File: src/rtl/bk_pkg.sv
// Shared Brent-Kung arithmetic package: nibble width, subtractor FSM states
// and the bitwise propagate/generate helpers used by both adder and subtractor.
package bk_pkg;

  localparam int BK_NIB_W = 4;

  typedef enum logic [1:0] {
    IDLE = 2'd0,
    RUN  = 2'd1,
    DONE = 2'd2
  } bk_sub_state_t;

  // Bitwise generate: a carry is created at this position regardless of carry-in.
  function automatic logic [BK_NIB_W-1:0] bk_gen(input logic [BK_NIB_W-1:0] x,
                                                 input logic [BK_NIB_W-1:0] y);
    return x & y;
  endfunction

  // Bitwise propagate: an incoming carry passes through this position.
  function automatic logic [BK_NIB_W-1:0] bk_prop(input logic [BK_NIB_W-1:0] x,
                                                  input logic [BK_NIB_W-1:0] y);
    return x ^ y;
  endfunction

endpackage

File: src/rtl/bk_sub_nibble.sv
// 4-bit Brent-Kung prefix cell. Purely combinational; the caller supplies the
// already-inverted subtrahend nibble in y and the running carry in cin.
module bk_sub_nibble
  import bk_pkg::*;
(
  input  logic [BK_NIB_W-1:0] x,
  input  logic [BK_NIB_W-1:0] y,
  input  logic                cin,
  output logic [BK_NIB_W-1:0] s,
  output logic                cout
);

  logic [BK_NIB_W-1:0] g;
  logic [BK_NIB_W-1:0] p;
  logic                g10, p10, g32, p32;
  logic                g20, p20, g30, p30;
  logic [BK_NIB_W-1:0] c;

  // Prefix tree: pairwise up-sweep, then the root and the single down-sweep
  // node for bit 2, then carries formed against cin and the final sum.
  always_comb begin
    g   = bk_gen(x, y);
    p   = bk_prop(x, y);
    g10 = g[1] | (p[1] & g[0]);
    p10 = p[1] & p[0];
    g32 = g[3] | (p[3] & g[2]);
    p32 = p[3] & p[2];
    g30 = g32 | (p32 & g10);
    p30 = p32 & p10;
    g20 = g[2] | (p[2] & g10);
    p20 = p[2] & p10;
    c[0] = cin;
    c[1] = g[0] | (p[0] & cin);
    c[2] = g10  | (p10  & cin);
    c[3] = g20  | (p20  & cin);
    cout = g30  | (p30  & cin);
    s    = p ^ c;
  end

endmodule

File: src/rtl/bk_serial_sub.sv
// Nibble-serial subtractor diff = a - b built around one Brent-Kung nibble cell,
// with valid/ready handshakes on both sides. Optional signed-overflow output
// is enabled by defining BK_SUB_OVF_EN.
module bk_serial_sub
  import bk_pkg::*;
#(
  parameter int WIDTH = 16
) (
  input  logic             clk,
  input  logic             rst,
  input  logic             in_valid,
  output logic             in_ready,
  input  logic [WIDTH-1:0] a,
  input  logic [WIDTH-1:0] b,
  output logic             out_valid,
  input  logic             out_ready,
  output logic [WIDTH-1:0] diff,
  output logic             borrow,
  output logic             zero
`ifdef BK_SUB_OVF_EN
  ,
  output logic             ovf
`endif
);

  localparam int NIB   = WIDTH / BK_NIB_W;
  localparam int IDX_W = (NIB > 1) ? $clog2(NIB) : 1;

  bk_sub_state_t        state;
  bk_sub_state_t        next_state;
  logic [WIDTH-1:0]     a_reg;
  logic [WIDTH-1:0]     b_inv;
  logic                 carry;
  logic [IDX_W-1:0]     idx;
  logic                 accept;
  logic                 last_nib;
  logic [BK_NIB_W-1:0]  nib_x;
  logic [BK_NIB_W-1:0]  nib_y;
  logic [BK_NIB_W-1:0]  nib_s;
  logic                 nib_cout;
  logic [WIDTH-1:0]     diff_next;

  // Select the current nibble of each operand and merge the new sum into diff.
  always_comb begin
    nib_x     = a_reg[idx*BK_NIB_W +: BK_NIB_W];
    nib_y     = b_inv[idx*BK_NIB_W +: BK_NIB_W];
    last_nib  = (idx == IDX_W'(NIB - 1));
    diff_next = diff;
    diff_next[idx*BK_NIB_W +: BK_NIB_W] = nib_s;
  end

  bk_sub_nibble u_nibble (
    .x    (nib_x),
    .y    (nib_y),
    .cin  (carry),
    .s    (nib_s),
    .cout (nib_cout)
  );

  // Next-state and handshake outputs; operands are only accepted in IDLE.
  always_comb begin
    next_state = state;
    in_ready   = 1'b0;
    out_valid  = 1'b0;
    accept     = 1'b0;
    case (state)
      IDLE: begin
        in_ready = 1'b1;
        if (in_valid) begin
          accept     = 1'b1;
          next_state = RUN;
        end
      end
      RUN: begin
        if (last_nib) next_state = DONE;
      end
      DONE: begin
        out_valid = 1'b1;
        if (out_ready) next_state = IDLE;
      end
      default: next_state = IDLE;
    endcase
  end

  // State register and datapath: capture on accept, one nibble per RUN cycle,
  // flags latched when the top nibble completes and held until the next result.
  always_ff @(posedge clk) begin
    if (rst) begin
      state  <= IDLE;
      a_reg  <= '0;
      b_inv  <= '0;
      carry  <= 1'b0;
      idx    <= '0;
      diff   <= '0;
      borrow <= 1'b0;
      zero   <= 1'b0;
    end else begin
      state <= next_state;
      if (accept) begin
        a_reg <= a;
        b_inv <= ~b;
        carry <= 1'b1;
        idx   <= '0;
      end else if (state == RUN) begin
        diff  <= diff_next;
        carry <= nib_cout;
        idx   <= idx + IDX_W'(1);
        if (last_nib) begin
          borrow <= ~nib_cout;
          zero   <= (diff_next == '0);
        end
      end
    end
  end

`ifdef BK_SUB_OVF_EN
  // Signed overflow: operand signs differ and the result sign differs from a.
  always_ff @(posedge clk) begin
    if (rst) begin
      ovf <= 1'b0;
    end else if (state == RUN && last_nib) begin
      ovf <= (a_reg[WIDTH-1] != ~b_inv[WIDTH-1]) &&
             (nib_s[BK_NIB_W-1] != a_reg[WIDTH-1]);
    end
  end
`endif

endmodule

File: config.mk
export PLATFORM = ihp-sg13g2
export DESIGN_NAME = bk_serial_sub
export DESIGN_NICKNAME = d
export VERILOG_FILES = /design/src/rtl/bk_pkg.sv /design/src/rtl/bk_sub_nibble.sv /design/src/rtl/bk_serial_sub.sv
export SDC_FILE = /design/constraint.sdc
export NUM_CORES = 1
export LEC_CHECK = 0
export ABC_AREA = 1
export ABC_CLOCK_PERIOD_IN_PS = 4100
export BUFFER_PORTS_ARGS = -buffer_cell sg13g2_buf_2
export CAP_MARGIN = 25
export CORE_MARGIN = 17
export CORE_UTILIZATION = 46
export DETAILED_ROUTE_END_ITERATION = 10
export PLACE_DENSITY = 0.77
export SLEW_MARGIN = 5
export SYNTH_ARGS = -nofsm -noshare
export SYNTH_HDL_FRONTEND = slang
export SYNTH_SLANG_ARGS = --single-unit
File: constraint.sdc
create_clock -name clk -period 4.1 [get_ports clk]
set_input_delay 1.23 -clock clk [delete_from_list [all_inputs] [get_ports clk]]
set_output_delay 1.23 -clock clk [all_outputs]
set_load 0.005 [all_outputs]
==> results.toml, run 1 <==
[floorplan]
nWellTaps = 0
die_area_sq_mm = 0.0197
ios = 56
start_util_pct = 48.1
core-area_sq_mm = 0.0108
fp.dieW_um = 140
rows = 27
die_y_um = 140

[sta]
relSlewSlack_pct = 89.9
rsz0062_at_grt = "false"
drv_fanout = 0
fmax_ghz = 0.450
drv_slew = 0
fin_crit_ns = 2.22
finalSetupTns_ns = 0
worst_slew_pin_slew_ns = 0.254
setup_violations = 0
min_period_over_period_pct = 54.2
hold_viol = 0
skew_ns = 0.00641

[clock_network]
cts_root_buf = "buf_4"
cts_setup_buffers = 0
cts_tree = "done"
clk_pin_slew_ns = 0.05
cts_resized = 0
cts_made_buffers = 9
clock_path_buffers = 2
htreeDepth = 3
cts.sinks = 55
hold_buffers = 0
worstSkewPairLatency_ns = 0.24

[global_routing]
grt_pass1_wl_um = 15200
grt_max_degree = 9
antenna_found_initial = 0
grt_overflow_total = 0
grt_pass1_vias = 2481
grt_usage_pct = 6.83

[drt]
dr_wl_metal4_um = 209
drt_wl_total_um = 9620
wl_metal3_um = 4060
avgViaCountPerCell = 5.39
vias = 2514
drtPass1Iterations = 4
drc = 0
first_iter_violations = 140
wl_metal2_um = 5350
drtAntennaViolNets = 0
wl_per_cell_um = 20.6

[yosys]
synth_simple_gate_area_share_pct = 16.0
synthTopCellsByArea = "dfrbpq_1, o21ai_1, a21oi_1"
yosys_warnings = 1
synth_comb_area_leader = "compound AO/OA/AOI/OAI gates"
yosysSeqAreaShare_pct = 51.8
yosysUniqueCellTypes = 29
synth_top_area_share_pct = 51.8
syn_inst = 337
synth_xor_xnor_area_share_pct = 1.67
synthTopCellsByCount = "o21ai_1, a21oi_1, dfrbpq_1"
synth_flop_cell = "dfrbpq_1"
avgSynthCellArea_sq_um = 15.4
synth_compound_area_share_pct = 22.3
synth_seq_cells = 55
synth_area_leader_cell = "dfrbpq_1"
yosys.cell_count.top_type = "o21ai_1"
synthMuxAreaShare_pct = 0
synth.cell_area_sq_mm = 0.00520

[cells_and_area]
area_growth_pct = 19.4
postLayoutCellArea_sq_mm = 0.00621
drive_gt1_share_pct = 18.5
final_nets = 503
fillers = 628
multiInputGateArea_sq_mm = 0.00208
register_area_sq_mm = 0.00269
antennaDiodeCount = 0

[hold_path]
hold_path.startpoint = "a_reg[3]"
hold_class = "reg2reg"

[status]
outcome = "finished, final reports clean"

[power_and_ir_drop]
leakage_nw = 310
p_per_area_mw_per_mm2 = 180
swShare_pct = 19.3
power.share.clock_pct = 17.3
p_int_w = 0.000904
irDropWorstVdd_v = 0.00243
seqPwrFrac_pct = 70.0
switching_power_w = 0.000216
p_comb_share_pct = 12.7

[flow_run]
drv_cap = 0

[worst_setup_path]
startpoint = "idx[0]"
rr_startpoint = "idx[0]"
critPathKind = "reg2reg"
start_kind = "flop"
cp_max_fo = 7
critPathCaptureType = "flop"
crit_arrival_ns = 2.34
cp.required_ns = 4.22

[place]
post_dp_cell_area_sq_mm = 0.00607
hpwl_um = 7780
io_buffers = 55
gp_congestion = 0.487
[final timing paths]
| kind | slack (ns) | cells past startpoint | end |
|---|---|---|---|
| setup reg to reg | 1.88 | 17 | zero |
| hold reg to reg | 0.29 | 2 | a_reg[3] |
| setup / recovery | 1.88 | 17 | zero |
| hold / removal | 0.29 | 2 | a_reg[3] |
[layout make-up]
| cell class | count | area share (%) |
|---|---|---|
| Sequential cell | 55 | 43.4 |
| Multi-Input combinational cell | 230 | 33.5 |
| Timing Repair Buffer | 82 | 11.2 |
| Tie cell | 55 | 6.43 |
| Inverter | 34 | 3.33 |
| Clock buffer | 9 | 2.10 |
| Clock inverter | 1 | 0.0876 |
[logic make-up (layout without fill, tap and decap cells)]
logic type | count (synthesis) | in the layout
AND/OR/NAND/NOR | 99 | 99
buffers and inverters | 51 | 126
XOR/XNOR | 6 | 6
other | 1 | 55
AO/OA/AOI/OAI | 125 | 125
flip-flops | 55 | 55
[worst max-delay path, stage by stage (launching register included)]
cell and delay (ns):
dfrbpq_1 0.21, buf_1 0.22, nand2_2 0.17, inv_4 0.07, buf_1 0.18, nand2_2 0.07, o21ai_1 0.07, nor2_2 0.07
xnor2_1 0.14, xnor2_1 0.25, nand2_1 0.09, o21ai_1 0.08, nand3_1 0.13, nor2_1 0.07, nand2_1 0.07, nor2_2 0.07
nand2_2 0.07, a21oi_2 0.06
[layer usage]
layer   up-vias  GRT usage (%)  part of all wire [%]
Metal3       38           9.86                    42
Metal1     1373              -                     -
Metal2     1103           18.5                    56
Metal4        0              0                   2.2
Metal5        -              0                     0
[placed cells by master (no fill, tap or decap), types with 6 or more instances in the layout]
master,netlist,layout
nand2_1,44,44
o21ai_1,61,61
buf_1,14,27
buf_4,0,9
inv_1,30,31
nand3_1,16,16
tiehi,1,55
nand2b_1,6,6
buf_2,0,55
nand2_2,8,8
nor2_1,11,11
dfrbpq_1,55,55
nor2_2,7,7
a21oi_1,56,56
[power groups by stage]
stage / Sequential [W] / Clock, W / Combinational [W]
floorplan: 0.000790 / 0 / 0.0000991
global placement: 0.000793 / 0 / 0.000136
detailed placement: 0.000794 / 0 / 0.000140
CTS: 0.000784 / 0.000199 / 0.000141
global route: 0.000787 / 0.000218 / 0.000160
finish: 0.000784 / 0.000193 / 0.000143
[metrics by stage]
step | cells | util [%] | setup slack (ns) | total power [W] | hold slack, ns
global route | 466 | 57.4 | 1.69 | 0.00116 | 0.312
global placement | 456 | 56.1 | 1.71 | 0.000930 | 0.275
CTS | 466 | 57.4 | 1.89 | 0.00112 | 0.295
floorplan | 391 | - | 2.18 | 0.000889 | 0.266
finish | 466 | 57.4 | 1.88 | 0.00112 | 0.292
detailed placement | 456 | 56.1 | 1.65 | 0.000934 | 0.280
(Power assumes the default switching activity.)
==> inputs of run 2 (changes only) <==
Settings changed: ABC_CLOCK_PERIOD_IN_PS 4100 to 2200.
Clock period 4.1 ns to 2.2 ns, I/O delays scaled along.
==> run 2 against run 1 <==
Critical path depth shrank 4. Die area is the same. Cell area grew 0.12%. Register-to-register slack lost 1.6 ns. Hold slack gained 0.0018 ns. Clock-buffer cell count is the same. Combinational power grew 85%. Maximum frequency grew 14%. First-iteration DRC count grew 51%. Clock power grew 85%. Worst setup slack lost 1.6 ns. Sequential cell count is the same. Highest routed layer unchanged.
==> results.toml, run 2 (synthesis results as in run 1) <==
[status]
outcome = "finished, final reports clean"

[drt]
wl_per_cell_um = 20.9
drtPass1Iterations = 4
drtAntennaViolNets = 0
first_iter_violations = 212
vias = 2573
drc = 0
avgViaCountPerCell = 5.51
drt_wl_total_um = 9770

[place]
gp_congestion = 0.488
dp.cells = 457
io_buffers = 55
hpwl_um = 7950

[worst_setup_path]
cp.required_ns = 2.31
cp_max_fo = 6
cpPeakStageDelay_ns = 0.27
start_kind = "flop"
rr_startpoint = "idx[0]"
r2r_cells = 13
timing.rr.end = "zero"
r2r_setup_slack_ns = 0.25
crit_slowest_cell = "dfrbpq_1"
critPathCaptureType = "flop"
critPathKind = "reg2reg"
crit_arrival_ns = 2.06
path_buf_inv = 3
crit_path_cell_trace = "buf_1 > inv_8 > nand2_2 > inv_2 > a221oi_1 > xnor2_1 > xor2_1 > o21ai_1 > nor2_1 > nand2_1 > nor2_2 > nand2_2 > a21oi_2"
crit_top_cell = "nand2_2"
cp_top_family = "XOR/XNOR gates"

[clock_network]
cts_resized = 0
cts_root_buf = "buf_4"
clock_path_buffers = 2
worstSkewPairLatency_ns = 0.23
clk_pin_slew_ns = 0.05
htreeDepth = 3
cts_setup_buffers = 0
cts_made_buffers = 9
cts_tree = "done"
hold_buffers = 0
cts.sinks = 55

[sta]
skew_ns = 0.00467
drv_slew = 0
fmax_ghz = 0.513
rsz0062_at_grt = "false"
relSlewSlack_pct = 89.4
setup_violations = 0
min_period_over_period_pct = 88.6
drv_fanout = 0
worst_slew_pin_slew_ns = 0.265
hold_viol = 0
fin_crit_ns = 1.95
finalSetupTns_ns = 0

[global_routing]
antenna_found_initial = 0
grt_max_degree = 9
grt_usage_pct = 6.97
grt_overflow_total = 0
grt_pass1_vias = 2599
grt_pass1_wl_um = 15500

[hold_path]
hold_path.startpoint = "a_reg[15]"
hold_class = "reg2reg"
hold_depth = 2
hold-path-endpoint = "a_reg[15]"

[cells_and_area]
antennaDiodeCount = 0
mostFrequentLayoutCells = "o21ai_1, a21oi_1, dfrbpq_1, tiehi, buf_2"
area_growth_pct = 19.5
multiInputGateArea_sq_mm = 0.00208
fin_cells = 467
final_common_cell = "o21ai_1"
drive_gt1_share_pct = 18.4
register_area_sq_mm = 0.00269
final_util_pct = 57.4
fillers = 616
final_nets = 504

[floorplan]
core-area_sq_mm = 0.0108
fp.dieW_um = 140
start_util_pct = 48.1
nWellTaps = 0
rows = 27
ios = 56
die_y_um = 140
die_area_sq_mm = 0.0197

[power_and_ir_drop]
irDropWorstVdd_v = 0.00707
leakage_nw = 312
p_per_area_mw_per_mm2 = 335

[flow_run]
drv_cap = 0
==> run 2: worst max-delay path by stage <==
stage                      start   end  depth (start not counted)
final                     idx[0]  zero                         13
after global routing      idx[0]  zero                         13
after CTS                 idx[0]  zero                         16
after detailed placement  idx[0]  zero                         16
after global placement    idx[0]  zero                         13
after floorplan           idx[0]  zero                         16
==> run 2: layout make-up <==
type	instances	share of cell area, %
clock inverters	1	0.0875
flip-flops and latches	55	43.3
repair buffers	83	11.3
tie cells	55	6.42
inverters	34	3.33
clock buffers	9	2.10
multi-input cells	230	33.4
==> run 2: per-stage QoR <==
stage	area (sq um)	worst slack, ns	hold slack (ns)	total power, W
floorplan	5600	0.663	0.266	0.00166
global placement	6080	0.369	0.278	0.00173
detailed placement	6080	0.313	0.279	0.00174
CTS	6220	0.281	0.294	0.00209
global route	6220	0.102	0.313	0.00218
finish	6220	0.251	0.293	0.00208
==> run 2: where the power goes <==
group | switching [W] | internal [W]
clock | 0.000205 | 0.000152
sequential | 0.0000286 | 0.00143
combinational | 0.000166 | 0.0000994
total | 0.000399 | 0.00168
==> run 2: worst register-to-register path: cells and delay by family, from the launching register on <==
family          cells  stage delay (ns)
buf+inv             3             0.33
xor+xnor            2             0.47
simple gates        5             0.34
flops               1             0.27
compound gates      3             0.42
==> run 2: per-layer routing <==
layer | track usage (%) | wire length (um)
Metal4 | 0.118 | 426
Metal3 | 10.5 | 4040
Metal2 | 18.2 | 5300
Metal5 | 0 | 0
==> inputs of run 3 (changes only) <==
Settings changed: CTS_BUF_LIST from default to sg13g2_buf_16.
==> run 3 against run 2 <==
Cell count is the same. Hold slack lost 0.0070 ns. Utilization grew 2.6 points. First-iteration DRC count shrank 11%. Maximum frequency shrank 0.44%. Sequential share of layout area shrank 1.9 points. Sequential cell count is the same. Routed wire length grew 1.7%. Largest power group unchanged. Cell area grew 4.5%. Clock skew shrank 0.0023 ns. Clock power grew 140%. Largest cell class unchanged. Non-clock buffer count is the same.
==> results.toml, run 3 (synthesis results as in run 1) <==
[clock_network]
clock_path_buffers = 2
cts_resized = 0
cts_made_buffers = 9
cts_root_buf = "buf_16"
hold_buffers = 0
cts_setup_buffers = 0
cts_tree = "done"
clk_pin_slew_ns = 0.02
cts.sinks = 55
worstSkewPairLatency_ns = 0.16
htreeDepth = 3

[cells_and_area]
register_area_sq_mm = 0.00269
drive_gt1_share_pct = 18.4
postLayoutCellArea_sq_mm = 0.00650
antennaDiodeCount = 0
fin_cells = 467
mostFrequentLayoutCells = "o21ai_1, a21oi_1, dfrbpq_1, tiehi, buf_2"
multiInputGateArea_sq_mm = 0.00208
final_nets = 504
area_growth_pct = 24.8
fillers = 588
final_common_cell = "o21ai_1"

[global_routing]
grt_pass1_wl_um = 15700
grt_max_degree = 9
antenna_found_initial = 0
grt_pass1_vias = 2589
grt_usage_pct = 7.03
grt_overflow_total = 0

[drt]
drc = 0
drtAntennaViolNets = 0
wl_per_cell_um = 21.3
drtPass1Iterations = 4
first_iter_violations = 189
avgViaCountPerCell = 5.51
vias = 2572
drt_wl_total_um = 9940

[floorplan]
fp.dieW_um = 140
nWellTaps = 0
start_util_pct = 48.1
rows = 27
ios = 56
die_area_sq_mm = 0.0197
die_y_um = 140
core-area_sq_mm = 0.0108

[hold_path]
hold-path-endpoint = "a_reg[15]"
hold_path.startpoint = "a_reg[15]"
hold_class = "reg2reg"
hold_depth = 2

[sta]
skew_ns = 0.00240
worst_slew_pin_slew_ns = 0.279
drv_fanout = 0
fin_crit_ns = 1.96
setup_violations = 0
hold_viol = 0
relSlewSlack_pct = 88.9
fmax_ghz = 0.511
min_period_over_period_pct = 89.0
rsz0062_at_grt = "false"
finalSetupTns_ns = 0
drv_slew = 0

[worst_setup_path]
r2r_setup_slack_ns = 0.24
cp_max_fo = 6
critPathKind = "reg2reg"
critPathCaptureType = "flop"
cp.required_ns = 2.24
timing.rr.end = "zero"
r2r_cells = 16
crit_arrival_ns = 2.00
start_kind = "flop"
rr_startpoint = "idx[0]"

[place]
io_buffers = 55
dp.cells = 457
gp_congestion = 0.488
post_dp_cell_area_sq_mm = 0.00608
hpwl_um = 7950

[power_and_ir_drop]
leakage_nw = 305
irDropWorstVdd_v = 0.00698
p_per_area_mw_per_mm2 = 402
p_total_w = 0.00261

[status]
outcome = "finished, final reports clean"

[flow_run]
drv_cap = 0
[run 3: metal layers]
| layer | vias to the layer above | routed length, um | global-route usage [%] |
|---|---|---|---|
| Metal1 | 1386 | - | - |
| Metal2 | 1124 | 5490 | 18.7 |
| Metal3 | 62 | 4090 | 10.4 |
| Metal4 | 0 | 365 | 0 |
| Metal5 | - | 0 | 0 |
[run 3: through the flow]
step                util (%)  worst slack (ns)  hold slack [ns]
detailed placement      56.2             0.313            0.279
global route            60.0             0.107            0.304
floorplan                  -             0.663            0.266
finish                  60.0             0.242            0.286
CTS                     60.0             0.284            0.287
global placement        56.2             0.369            0.278
[run 3: worst max path at each step]
stage,startpoint,end,slack (ns),cells after the start
floorplan,idx[0],zero,0.66,16
global placement,idx[0],zero,0.37,13
detailed placement,idx[0],zero,0.31,16
CTS,idx[0],zero,0.28,16
global route,idx[0],zero,0.11,13
finish,idx[0],zero,0.24,16
[run 3: cell type report]
type,count,area share [%]
Sequential cell,55,41.5
Multi-Input combinational cell,230,32.0
Timing Repair Buffer,83,10.8
Clock buffer,9,6.28
Tie cell,55,6.15
Inverter,34,3.18
Clock inverter,1,0.0838
[run 3: power breakdown]
part / switching, W / total (W) / internal, W
Combinational: 0.000166 / 0.000266 / 0.0000994
Sequential: 0.0000289 / 0.00147 / 0.00144
Clock: 0.000276 / 0.000872 / 0.000596
Total: 0.000471 / 0.00261 / 0.00214
[run 3: critical path, cell delays in order (launching register included)]
cell      delay, ns
dfrbpq_1       0.25
buf_1          0.20
inv_8          0.05
nor2_2         0.16
nand2_2        0.08
nand2_2        0.05
nor2_2         0.05
xnor2_1        0.15
xnor2_1        0.23
nand2_1        0.12
nand2_1        0.07
nand3_1        0.10
nor2_1         0.07
nand2_1        0.07
nor2_2         0.07
nand2_2        0.06
a21oi_2        0.05
